$ cat config.mk
export PLATFORM = asap7
export DESIGN_NAME = inst_fetch
export DESIGN_NICKNAME = d
export VERILOG_FILES = /design/src/rtl/inst_fetch.sv
export SDC_FILE = /design/constraint.sdc
export NUM_CORES = 1
export LEC_CHECK = 0
export BUFFER_PORTS_ARGS = -buffer_cell BUFx2_ASAP7_75t_R
export CORE_ASPECT_RATIO = 0.6
export CORE_MARGIN = 1.5
export CORE_UTILIZATION = 30
export CORNER = BC
export DETAILED_ROUTE_END_ITERATION = 8
export GPL_TIMING_DRIVEN = 0
export PLACE_DENSITY = 0.63
export SLEW_MARGIN = 20
export SYNTH_ARGS = -nofsm -noshare
export SYNTH_HDL_FRONTEND = slang
export SYNTH_SLANG_ARGS = --single-unit
export TNS_END_PERCENT = 20
$ cat constraint.sdc
# times in ps, capacitances in fF
create_clock -name clk -period 635 [get_ports clk]
set_input_delay 127 -clock clk [delete_from_list [all_inputs] [get_ports clk]]
set_output_delay 127 -clock clk [all_outputs]
set_load 10 [all_outputs]
$ cat src/rtl/inst_fetch.sv
// Instruction fetch unit: requests one word, holds it for the decoder until
// accepted, then fetches the next; supports redirects and a terminal halt.
module inst_fetch #(
  parameter logic [31:0] RESET_PC = 32'h0000_3000
) (
  input  logic        clk,
  input  logic        rst_n,
  output logic        imem_req,
  output logic [31:0] imem_addr,
  input  logic [31:0] imem_rdata,
  input  logic        imem_ready,
  output logic [31:0] inst,
  output logic [31:0] inst_pc,
  output logic        inst_valid,
  input  logic        inst_ready,
  input  logic        redirect,
  input  logic [31:0] redirect_pc,
  input  logic        halt,
  output logic        halted,
  output logic [31:0] fetch_count
);

  typedef enum logic [1:0] {
    FETCH = 2'd0,
    VALID = 2'd1,
    HALT  = 2'd2
  } state_t;

  state_t      state, state_nxt;
  logic [31:0] pc, pc_nxt;
  logic [31:0] inst_nxt, inst_pc_nxt, count_nxt;
  logic        accept;

  function automatic logic [31:0] word_align(input logic [31:0] addr);
    return {addr[31:2], 2'b00};
  endfunction

  // Moore outputs decoded straight from the state register.
  assign imem_req   = (state == FETCH);
  assign imem_addr  = pc;
  assign inst_valid = (state == VALID);
  assign halted     = (state == HALT);
  assign accept     = (state == VALID) && inst_ready;

  always_ff @(posedge clk or negedge rst_n) begin
    if (!rst_n) begin
      state       <= FETCH;
      pc          <= RESET_PC;
      inst        <= 32'h0;
      inst_pc     <= 32'h0;
      fetch_count <= 32'h0;
    end else begin
      state       <= state_nxt;
      pc          <= pc_nxt;
      inst        <= inst_nxt;
      inst_pc     <= inst_pc_nxt;
      fetch_count <= count_nxt;
    end
  end

  always_comb begin
    state_nxt   = state;
    pc_nxt      = pc;
    inst_nxt    = inst;
    inst_pc_nxt = inst_pc;
    count_nxt   = fetch_count;
    case (state)
      FETCH: begin
        if (redirect) begin
          pc_nxt = word_align(redirect_pc);
        end else if (imem_ready) begin
          inst_nxt    = imem_rdata;
          inst_pc_nxt = pc;
          pc_nxt      = pc + 32'd4;
          state_nxt   = VALID;
        end
      end
      VALID: begin
        // An accepted word still counts even when a redirect lands with it.
        if (accept) count_nxt = fetch_count + 32'd1;
        if (redirect) begin
          pc_nxt    = word_align(redirect_pc);
          state_nxt = FETCH;
        end else if (accept) begin
          state_nxt = halt ? HALT : FETCH;
        end
      end
      HALT: begin
        state_nxt = HALT;
      end
      default: begin
        state_nxt = FETCH;
      end
    endcase
  end

endmodule

# Word level (Yosys, flattened, before mapping)
# Cells that the tools add are included.
# word_totals
out_inout_bits	131
reg_bits	130
# op_classes
bitwise	1
addsub	2
n_mux	10
n_reduce_logical	7
eq_ne	7
# ops
op	count
32-bit two-way mux	3
32-bit case mux with 2 select lines	1
32-bit by 1-bit adder with 32-bit output (second input constant)	1
32-bit by 3-bit adder with 32-bit output (second input constant)	1
2-bit two-way mux	5
3-bit AND reduction	3
3-bit by 1-bit inequality test with 1-bit output (second input constant)	2
2-bit case mux with 3 select lines	1
2-bit by 1-bit inequality test with 1-bit output (second input constant)	2
2-bit by 1-bit equality test with 1-bit output (second input constant)	1
2-bit equality test (second input constant)	1
2-bit logical NOT	1
2-bit inequality test (second input constant)	1
2-bit AND reduction	1
2-bit nonzero test	1
1-bit logical AND	1
1-bit inverter	1

# Logic depth before layout (Yosys ltp)
# Gate-level depths: netlist (run 1).
# depth
ltp_word	5
ltp_mapped	8
depth_no_buf	5

# Least setup slack after synthesis (run 1)
# No wires, ideal clock.
# synth_timing
kind	input to register
from	input port inst_ready
to	register fetch_count[23]
n_path_buf	1
t_arrival_ps	266.7
slack_ps	352.3
path_stages	6
required_ps	619.0
setup_time_ps	16.0
cell_sequence	INVx1 OR5x1 BUFx3 OR5x1 OR5x1 XNOR2x1
# synth_via
elab_chain_cells	2
# synth_rtl
item	line	source
start: declaration	15	input logic inst_ready,
1-bit logical AND	43	assign accept = (state == VALID) && inst_ready;
2-bit AND reduction (no line)	--	
end signal: assignment	57	fetch_count <= count_nxt;
end: declaration	20	output logic [31:0] fetch_count
# No other way between the ends.
# A chain may end at the register's enable or synchronous reset.

# Worst setup path after layout (run 1)
# layout_timing
from	register state[1]
to	output port imem_req
# layout_via
elab_chain_cells	1
# layout_rtl
item	line	source
start: declaration	29	state_t state, state_nxt;
start signal: assignment	53	state <= state_nxt;
2-bit logical NOT	39	assign imem_req = (state == FETCH);
end: declaration	8	output logic imem_req,
# No other way between the ends.

==> results of run 1 <==
==> cell usage after synthesis (all sizes together), types with 5 or more instances <==
cell type,instances
XNOR2,28
NOR2,14
DFFASRHQN,126
OR5,16
NAND2,37
AND3,5
AO21,64
AO22,13
OR2,10
INV,145
OR4,23
OA211,6
OR3,27
OA21,42
BUF,43
OAI21,9
AND2,43
AO32,12
==> where the power goes <==
group,switching (W),internal [W]
combinational,0.000448,0.000200
sequential,0.0000557,0.000372
clock,0.000157,0.000295
==> worst max-delay path by stage <==
stage / slack (ps) / endpoint / startpoint / cells past startpoint
detailed placement: 323 / fetch_count[23] / inst_ready / 7
floorplan: 352 / fetch_count[23] / inst_ready / 6
CTS: 311 / imem_req / state[1] / 4
global placement: 293 / imem_addr[12] / rst_n / 1
finish: 310 / imem_req / state[1] / 4
global route: 303 / imem_req / state[1] / 4
==> logic make-up after synthesis <==
kind of cell / after synthesis / share of synthesized area, %
AO/OA/AOI/OAI: 162 / 17.9
other: 2 / 0.0915
flip-flops: 126 / 50.0
XOR/XNOR: 28 / 4.77
AND/OR/NAND/NOR: 177 / 17.1
buffers and inverters: 188 / 10.2
==> worst max-delay path: stages, from the launching register on <==
cell	delay, ps
DFFASRHQNx1_ASAP7_75t_R	38
BUFx3_ASAP7_75t_R	21
BUFx2_ASAP7_75t_R	28
AND2x2_ASAP7_75t_R	22
BUFx2_ASAP7_75t_R	25
==> stage by stage <==
stage	power (W)	worst slack, ps	instance area (um^2)	utilization (%)
finish	0.00153	310	126	40.6
global route	0.00157	303	126	40.6
floorplan	0.000932	352	101	-
detailed placement	0.00108	323	119	38.3
global placement	0.00108	293	118	38.1
CTS	0.00154	311	126	40.6
==> area by class of cell <==
class / instances / share of cell area, %
plain buffers: 43 / 2.66
clock buffers: 22 / 5.04
clock inverters: 10 / 0.716
inverters: 145 / 5.05
multi-input cells: 367 / 30.1
flip-flops and latches: 126 / 37.8
well taps: 100 / 2.31
tie cells: 130 / 4.51
repair buffers: 196 / 11.7
==> flip-flops by register name, summed over array words and instances (netlist names) <==
name,cells
inst,32
imem_addr,30
state,2
fetch_count,32
inst_pc,30
==> layer usage <==
layer | track usage (%) | up-vias
M7 | 0 | -
M6 | 0 | 0
M5 | 3.09 | 4
M4 | 3.50 | 174
M3 | 12.7 | 542
M2 | 17.8 | 4104
M1 | - | 2770
==> results by stage, run 1 <==
Power and ir drop:
- For this design the ratio of total power to cell area is 12100 nW/um^2.
- In this run the static leakage power is 62.7 nW.
- VDD sags by at most 2.63 mV.

Logic synthesis:
- The number of instances in the synthesized netlist is 683.
- For this run, the register share of the synthesized area comes to 50.0%.
- The number of warning messages in the yosys log is 1.
- The largest total area in the synthesized netlist belongs to DFFASRHQNx1_ASAP7_75t_R.
- By area the synthesized netlist is led by DFFASRHQNx1_ASAP7_75t_R 50%, INVx1_ASAP7_75t_R 6.6%, AO21x1_ASAP7_75t_R 5.9%.
- The count of distinct cell types in the synthesized netlist is 33.
- The cell area that synthesis handed to floorplanning was 95.6 um^2.
- The average cell area after synthesis is 0.140 um^2.
- The share of flip-flops with an asynchronous set or reset after synthesis is 100%.
- Of the post-synthesis cell area, the dominant cell type holds 50.0%.
- Among all flip-flop cells after synthesis, the most frequent one is DFFASRHQNx1_ASAP7_75t_R.
- Synthesis inferred 126 register bits.

Die:
- In this run the horizontal extent of the chip is 26.0 um.
- The top-level port count is 201.
- The die covers 438 um^2.
- The die boundary height is 16.8 um.
- The initial core utilization is 30.8%.
- After floorplanning, the core was sized to cover 311 um^2.
- The floorplan row count is 50.

Global routing:
- The all-layer global routing usage is 7.48%.
- Entering global routing, the biggest net connects 58 pins.
- The leftover overflow at the end of global routing is 0.
- The via count of the first global-routing pass was 6726.
- The first global-routing pass estimated 3980 um of wire.

Worst hold path:
- The depth of the worst hold-timing path is 1.
- The worst hold path begins at fetch_count[11].
- The min-delay analysis places its worst path in the category reg2reg.
- The worst hold endpoint is fetch_count[11].

Route:
- After detailed routing, the number of remaining DRC violations is 0.
- Wire segments on M4 add up to 301 um in the final route.
- Wires add up to 2740 um.
- In the detailed route, the total length drawn on M3 is 1140 um.
- The M2 layer wirelength in the final routing is 1100 um.
- The number of nets still failing antenna checks after routing is 0.
- The via count is 7594.
- The number of DRC violations after detailed-routing iteration 0 is 169.
- The post-detailed-route wirelength per cell is 2.40 um.
- The pre-antenna-repair detailed-routing pass consisted of 3 iterations.
- Using the TritonRoute via totals, the vias-per-cell ratio works out to 6.67.

CTS:
- Counting the buffers created by CTS gives 17.
- The clock net in this run drives a total of 126 sinks.
- After clock tree synthesis, the flow added hold-fix buffers numbering 0.
- The buffer depth of the longest clock path is 2.
- The clock transition time at the flip-flop clock pins of the worst setup and hold paths is 9 ps.
- The number of H-tree levels is 4.
- The latest clock arrival within the worst-skew pair is 61 ps.
- TritonCTS built the clock tree.
- Clock tree synthesis selected as its root buffer the cell BUFx8_ASAP7_75t_R.
- The total setup buffers inserted after CTS is 0.
- The post-CTS resize count is 0.

Placement:
- At the end of routability-driven placement, the weighted congestion stood at 0.572.
- The number of placed instances with taps included is 1107.
- The total of buffers placed on input and output ports is 194.
- Once detailed placement completed, the half-perimeter wirelength came to 2140 um.

Cells and area:
- The layout overhead on the synthesized area is 32.0%.
- Summing all flip-flop and latch instances after layout gives 47.8 um^2.
- In the layout the commonest cells are 229 x BUFx2_ASAP7_75t_R, 144 x INVx1_ASAP7_75t_R, 126 x DFFASRHQNx1_ASAP7_75t_R, 126 x TIEHIx1_ASAP7_75t_R, 64 x AO21x1_ASAP7_75t_R.
- The antenna diode count is 0.
- The final instance count without filler cells is 1139.
- Of the cells placed in the final design, the portion with a size suffix greater than 1 is 38.5%.
- The number of nets in the final layout is 1096.
- The commonest non-fill, non-tap cell in the layout is BUFx2_ASAP7_75t_R.
- The filler cells instantiated in the layout total 1625.
- The multi-input gate area in the final layout is 38.0 um^2.

Setup path:
- The worst setup path is of the reg2out kind.
- Data on the critical path is required at its endpoint by 508 ps.
- The register-to-register setup slack is 389 ps.
- The worst register-to-register path begins at imem_addr[2].
- For the worst flop-to-flop path, the logic depth is 6.
- The kind of capture point of the worst setup path is an output port.
- The nature of the critical path startpoint is a flip-flop.
- Of all nets on the critical path, the largest fanout is 10.
- Data arrives at the worst endpoint at 198 ps.
- The worst register-to-register path ends at imem_addr[30].

STA:
- The total count of max-transition violations in the final report is 0.
- At the pin with the least slew margin, the transition time is 129 ps.
- Setup repair after global routing left no endpoint under its margin.
- The number of hold-slack violations in the final timing report is 0.
- Setup violations remaining at the end of the flow were counted as 0.
- The worst path in the final design needs a cycle of 325 ps, including I/O delays and setup.
- The achievable frequency is 3.07 GHz.
- On the final layout, the worst hold slack is 45.5 ps.
- After layout, the worst path uses 51.3% of the clock period.
- For the final database, setup skew stands at 5.79 ps.
- The final total negative setup slack is 0 ps.
- In this run the tightest slew margin relative to its limit is 59.7%.

Job:
- The number of max-cap violations is 0.

Status:
- The flow ran to the end, and the final reports show no timing, DRC or antenna violations.
Note: power is estimated with default switching activity, not from simulation.
==> run 2: changes to the inputs <==
--- a/config.mk
+++ b/config.mk
@@ -12,7 +12,7 @@
 export CORNER = BC
 export DETAILED_ROUTE_END_ITERATION = 8
 export GPL_TIMING_DRIVEN = 0
-export PLACE_DENSITY = 0.63
+export PLACE_DENSITY = 0.65
 export SLEW_MARGIN = 20
 export SYNTH_ARGS = -nofsm -noshare
 export SYNTH_HDL_FRONTEND = slang
==> constraint.sdc (replaced) <==
# times in ps, capacitances in fF
create_clock -name clk -period 266 [get_ports clk]
set_input_delay 53.2 -clock clk [delete_from_list [all_inputs] [get_ports clk]]
set_output_delay 53.2 -clock clk [all_outputs]
set_load 10 [all_outputs]
==> run 2 against run 1 <==
Against the previous run: flip-flop and latch count unchanged; total power up 140%; combinational power grew 140%; worst hold slack lost 36 ps; sequential power rose by 140%; worst setup slack got worse by 290 ps; die area unchanged; cell area down 0.28%; final cell count is essentially flat; register-to-register slack worse by 370 ps; wire length increased by 0.29%; core utilization is 0.11 points lower; largest cell class unchanged.
==> results by stage, run 2 (synthesis results as in run 1) <==
Die:
- The die extent in x is 26.0 um (unchanged).
- The die area is 438 um^2 (unchanged).
- The floorplan row count is 50 (unchanged).
- The initial core utilization is 30.8% (unchanged).
- The top-level port count is 201 (unchanged).
- The core area is 311 um^2 (unchanged).
- The die boundary height is 16.8 um (unchanged).

Placement:
- The final RePlAce weighted congestion is 0.579 (+1.3%).
- The total cell area at the placement stage is 119 um^2 (unchanged).
- The total of buffers placed on input and output ports is 194 (unchanged).
- The pre-CTS setup slack is 28.3 ps (-295 ps).
- The post-detailed-placement half-perimeter wirelength is 2140 um (-0.21%).

Power and ir drop:
- The share of power burned in the clock network was 28.4% (-1.2 points).
- The internal power is 0.00201 W (+130%).
- The cell area power density is 28500 nW/um^2 (+140%).
- The portion of total power attributed to combinational logic is 43.1% (+0.7 points).
- The worst-case vdd ir drop is 7.03 mV (+170%).
- The switching share of power is 43.9% (+0.70 points).
- The sequential power share came to 28.4% (+0.4 points).
- The leakage power figure was 62.3 nW (-0.68%).
- The net switching power is 0.00158 W (+140%).

Setup path:
- The data arrival time of the worst path came to 196 ps (-3 ps).
- The nature of the critical path startpoint is a flip-flop.
- The endpoint required time on the critical path is 213 ps (-295 ps).
- The largest fanout on the critical path is 10 (unchanged).
- The setup path with the least slack is of type reg2out.
- STA classifies the critical path endpoint as an output port.

Route:
- The via count is 7735 (+1.9%).
- The post-detailed-route wirelength per cell was 2.41 um (+0.20%).
- The total length of routed wires is 2750 um (+0.29%).
- The number of nets still failing antenna checks after routing is 0 (unchanged).
- The detailed-route vias per instance is 6.79 (+1.8%).
- The number of search-and-repair iterations in the first detailed-routing pass is 4 (+1).
- The number of DRC violations after detailed-routing iteration 0 is 132 (-22%).
- The number of remaining DRC errors is 0 (unchanged).

CTS:
- The buffer depth of the longest clock path is 2 (unchanged).
- The latest clock arrival within the worst-skew pair was 60 ps (about the same).
- The number of H-tree levels came to 4 (unchanged).
- TritonCTS built the clock tree.
- The clock transition time at the flip-flop clock pins of the worst setup and hold paths is 9 ps (about the same).
- The post-CTS resize count is 0 (unchanged).
- The CTS buffer count is 17 (unchanged).
- The number of clock sinks is 126 (unchanged).
- In this run the clock root is driven by a BUFx8_ASAP7_75t_R.

STA:
- The worst-case clock skew is 5.34 ps (-0.444 ps).
- The achievable frequency is 4.02 GHz.
- For the finished layout, the period the worst path requires is 249 ps.
- The number of hold-slack violations in the final timing report is 0 (unchanged).
- The final worst slack is 17.2 ps (-292 ps).
- The worst path uses 93.5% of the clock period.
- Setup repair after global routing left no endpoint under its margin.
- The headroom to the max-slew limit was 57.4% (-2.3 points).
- The total of endpoints with negative setup slack in the final report is 0 (unchanged).
- The pin slew with the least headroom to its limit came to 136 ps (+7.29 ps).
- The total count of max-transition violations in the final report came to 0 (unchanged).

Cells and area:
- The number of nets in the final layout is 1097 (+0.091%).
- The area occupied by registers is 47.8 um^2 (unchanged).
- The multi-input gate area in the final layout came to 38.0 um^2 (unchanged).
- The antenna diode count is 0 (unchanged).
- The largest registers in the layout are fetch_count (32), inst (32).
- The fill cell instance count of the final layout is 1607 (-1.1%).
- The share of final-layout standard cells stronger than drive strength 1 is 38.6% (+0.059 points).
- The design area came to 126 um^2 (-0.28%).
- In the layout the commonest cells are 232 x BUFx2_ASAP7_75t_R, 144 x INVx1_ASAP7_75t_R, 126 x DFFASRHQNx1_ASAP7_75t_R, 126 x TIEHIx1_ASAP7_75t_R, 64 x AO21x1_ASAP7_75t_R.
- The area growth from synthesis to layout is 31.6%.
- Leaving out fill and tap cells, the most frequent cell in the layout is BUFx2_ASAP7_75t_R.

Status:
- The flow ran to the end, and the final reports show no timing, DRC or antenna violations.

Global routing:
- The leftover overflow at the end of global routing is 0 (unchanged).
- The global-route wire length before repair is 4020 um (+1.1%).
- The via count of the first global-routing pass is 6821 (+1.4%).
- The all-layer global routing usage came to 7.50% (+0.014 points).
- The largest net degree at the start of global routing is 58 (unchanged).

Job:
- The number of max-cap violations was 0 (unchanged).

Worst hold path:
- The worst min-delay path category is in2reg.
[run 2: cell types whose count changed in the layout (fill, tap and decap cells not counted)]
cell and delta:
BUFx2_ASAP7_75t_R +3, BUFx12_ASAP7_75t_R -2, INVx4_ASAP7_75t_R +2, BUFx8_ASAP7_75t_R -1
INVx5_ASAP7_75t_R -1
[run 2: power by group through the flow]
stage	combinational, W	sequential (W)	clock, W
3_3_place_gp	0.00155	0.00103	0
2_1_floorplan	0.00121	0.00101	0
5_1_grt	0.00160	0.00103	0.00107
6_report	0.00155	0.00102	0.00102
3_5_place_dp	0.00156	0.00103	0
4_1_cts	0.00156	0.00102	0.00104
[run 2: final timing paths]
check	depth (start not counted)	slack, ps	start	endpoint
setup / recovery	4	17	state[1]	imem_req
hold / removal	2	9	halt	state[1]
setup reg to reg	6	19	imem_addr[3]	imem_addr[30]
hold reg to reg	1	45	fetch_count[11]	fetch_count[11]
max in group asynchronous	3	167	rst_n	inst[27]
min in group asynchronous	2	12	rst_n	inst_pc[13]
[run 2: layout make-up]
type | instances | share of cell area, %
clock buffer | 21 | 4.66
tie | 130 | 4.52
sequential | 126 | 38.0
timing repair buffer | 197 | 11.8
tap | 100 | 2.32
clock inverter | 11 | 0.776
multi-input combinational | 367 | 30.2
inverter | 145 | 5.06
buffer | 43 | 2.66
[run 2: timing repair]
item                                    in CTS  in global routing
hold buffers                                 0                  1
endpoints found under the setup margin       0                  0
endpoints found under the hold margin        0                  3
setup buffers                                0                  0
[run 2: critical path: stages (launching register included)]
cell and delay (ps):
DFFASRHQNx1_ASAP7_75t_R 38, BUFx3_ASAP7_75t_R 22, BUFx2_ASAP7_75t_R 27, AND2x2_ASAP7_75t_R 22, BUFx2_ASAP7_75t_R 25
[run 2: through the flow]
stage          hold slack [ps]  TNS [ps]  power (W)  util [%]  std cells
6_report                  9.19         0    0.00359      40.5       1140
5_1_grt                   6.90         0    0.00370      40.5       1140
4_1_cts                 0.0868         0    0.00361      40.5       1139
3_5_place_dp              45.3         0    0.00259      38.3       1107
3_3_place_gp              44.9     -12.4    0.00258      38.1       1105
2_1_floorplan             27.4         0    0.00222         -        811
[run 2: per-layer routing]
layer  GRT usage (%)  wire [um]
M6                 0          0
M7                 0          0
M5              3.11        193
M3              13.0       1170
M2              17.7       1090
M4              3.24        291
==> run 3: changes to the inputs <==
--- a/config.mk
+++ b/config.mk
@@ -5,7 +5,7 @@
 export SDC_FILE = /design/constraint.sdc
 export NUM_CORES = 1
 export LEC_CHECK = 0
-export BUFFER_PORTS_ARGS = -buffer_cell BUFx2_ASAP7_75t_R
+export BUFFER_PORTS_ARGS = -buffer_cell BUFx4_ASAP7_75t_R
 export CORE_ASPECT_RATIO = 0.6
 export CORE_MARGIN = 1.5
 export CORE_UTILIZATION = 30
==> run 3 against run 2 <==
Against the previous run: non-clock buffer count did not move; clock power increased by 7%; via count down 0.57%; global-route usage grew 0.11 points; worst setup slack gained 1.1 ps; critical path type unchanged; critical endpoint unchanged; highest routed layer unchanged.
==> results by stage, run 3 (synthesis results as in run 1) <==
Die:
- The floorplan row count is 50 (unchanged).
- The die extent in x is 26.0 um (unchanged).
- The core area came to 311 um^2 (unchanged).
- The die boundary height is 16.8 um (unchanged).
- The top-level port count came to 201 (unchanged).
- The initial core utilization is 30.8% (unchanged).
- The die area came to 438 um^2 (unchanged).

Cells and area:
- The design area is 132 um^2 (+4.9%).
- The share of final-layout standard cells stronger than drive strength 1 is 38.6% (unchanged).
- The final core utilization is 42.5% (+2.0 points).
- The top cell types in the final layout, fill and taps aside, are 194 x BUFx4_ASAP7_75t_R, 144 x INVx1_ASAP7_75t_R, 126 x DFFASRHQNx1_ASAP7_75t_R, 126 x TIEHIx1_ASAP7_75t_R, 64 x AO21x1_ASAP7_75t_R.
- The number of nets in the final layout came to 1097 (unchanged).
- The area growth from synthesis to layout is 38.0%.
- The fill cell instance count of the final layout came to 1613 (+0.37%).
- The antenna diode count is 0 (unchanged).
- In the final layout, the registers with the most flip-flops are fetch_count (32), inst (32).
- The library cell used most frequently in the layout, excluding fill and tap cells, is BUFx4_ASAP7_75t_R.

Setup path:
- The maximum single-stage delay on the critical path is 38 ps (about the same).
- The startpoint of the worst-slack reg-to-reg timing path is imem_addr[2].
- The cell count of the worst reg-to-reg path is 6 (unchanged).
- Tracing the worst setup path back leads to its startpoint at state[1].
- The critical path class is reg2out.
- The endpoint required time on the critical path came to 213 ps (about the same).
- STA classifies the critical path startpoint as a flip-flop.
- The kind of capture point of the worst setup path is an output port.
- The slowest stage of the critical path belongs to the cell DFFASRHQNx1_ASAP7_75t_R.
- The register-to-register setup slack is 20 ps (about the same).
- The data arrival time of the worst path is 195 ps (about the same).
- The terminus of the critical flop-to-flop path is imem_addr[31].
- The largest fanout on the critical path is 10 (unchanged).
- The signal on the critical path passes through BUFx3 -> BUFx2 -> AND2x2 -> BUFx4.

STA:
- Setup repair after global routing left no endpoint under its margin.
- The achievable frequency is 4.04 GHz (+0.45%).
- The number of hold-slack violations in the final timing report is 0 (unchanged).
- The worst-case clock skew is 5.02 ps (-0.327 ps).
- The final total negative setup slack is 0 ps (unchanged).
- The pin slew with the least headroom to its limit is 110 ps (-26.4 ps).
- The headroom to the max-slew limit was 65.6% (+8.2 points).
- The total count of max-transition violations in the final report is 0 (unchanged).
- The total of endpoints with negative setup slack in the final report is 0 (unchanged).
- The worst slack on hold paths is 11.2 ps (+2.03 ps).
- The final period utilization is 93.1% (-0.42 points).
- The final critical-path required period came to 248 ps (-1.11 ps).

Route:
- The number of nets still failing antenna checks after routing is 0 (unchanged).
- The total length of routed wires is 2750 um (about the same).
- The number of DRC violations after detailed-routing iteration 0 is 173 (+31%).
- The number of search-and-repair iterations in the first detailed-routing pass is 4 (unchanged).
- The post-detailed-route wirelength per cell is 2.41 um (about the same).
- The number of remaining DRC errors is 0 (unchanged).
- The via count is 7691 (-0.57%).
- The detailed-route vias per instance came to 6.75 (-0.57%).

Placement:
- The final RePlAce weighted congestion was 0.583 (+0.71%).
- The total cell area at the placement stage came to 124 um^2 (+4.2%).
- The post-detailed-placement half-perimeter wirelength is 2110 um (-1.2%).
- The total of buffers placed on input and output ports came to 194 (unchanged).

CTS:
- The clock transition time at the flip-flop clock pins of the worst setup and hold paths is 10 ps (about the same).
- The CTS buffer count is 17 (unchanged).
- The latest clock arrival within the worst-skew pair is 60 ps (about the same).
- The root cell of the clock tree is BUFx8_ASAP7_75t_R.
- The number of clock sinks is 126 (unchanged).
- The number of H-tree levels came to 4 (unchanged).
- The total setup buffers inserted after CTS was 0 (unchanged).
- The buffer depth of the longest clock path was 2 (unchanged).
- TritonCTS built the clock tree.

Global routing:
- The via count of the first global-routing pass is 6808 (-0.19%).
- The all-layer global routing usage is 7.61% (+0.11 points).
- The leftover overflow at the end of global routing is 0 (unchanged).
- The largest net degree at the start of global routing was 127 (+120%).
- The global-route wire length before repair was 4070 um (+1.2%).

Status:
- The run finished with clean final reports.

Power and ir drop:
- The total power draw was 0.00379 W (+5.6%).
- The cell area power density is 28700 nW/um^2 (+0.74%).
- The worst-case vdd ir drop was 6.49 mV (-7.7%).
- The leakage power figure was 69.3 nW (+11%).

Worst hold path:
- The worst min-delay path category is in2async.

Job:
- The number of max-cap violations was 0 (unchanged).
[run 3: cell types whose count changed in the layout (fill, tap and decap cells not counted), sizes merged]
cell,before,now
BUF,261,263
INV,156,154
[run 3: worst max-delay path by stage]
stage	endpoint
2_1_floorplan	imem_addr[30]
3_3_place_gp	fetch_count[23]
3_5_place_dp	imem_addr[30]
4_1_cts	imem_req
5_1_grt	imem_req
6_report	imem_req
[run 3: power by group]
part | switching, W | total [W] | internal (W)
Combinational | 0.00107 | 0.00168 | 0.000613
Sequential | 0.000134 | 0.00102 | 0.000887
Clock | 0.000374 | 0.00109 | 0.000716
[run 3: routing by layer]
metal	global-route usage [%]	up-vias	wire length (um)
M1	-	2771	-
M2	17.7	4193	1120
M3	13.1	544	1150
M4	3.58	183	271
M5	3.42	0	211
M6	0	0	0
M7	0	-	0
[run 3: worst max-delay path, delay by kind of cell, from the launching register on]
family        cells  cell delay [ps]
flops             1               38
simple gates      1               21
buf+inv           3               73
[run 3: cell type report]
cell class	count	area (um^2)	area share, %
Sequential cell	126	47.8	36.2
Multi-Input combinational cell	367	38.0	28.8
Timing Repair Buffer	197	20.5	15.5
Clock buffer	23	6.49	4.92
Inverter	145	6.37	4.83
Tie cell	130	5.69	4.31
Buffer	43	3.35	2.54
Tap cell	100	2.92	2.21
Clock inverter	9	0.831	0.630
[run 3: what timing repair did]
item	4_1_cts	5_1_grt
resized for setup	0	0
endpoints found under the hold margin	0	1
hold buffers	0	1
[run 3: stage by stage]
stage,std cells,setup slack [ps]
after floorplan,811,41.7
after global placement,1105,28.3
after detailed placement,1105,28.1
after CTS,1137,15.2
after global routing,1140,8.88
final,1140,18.3
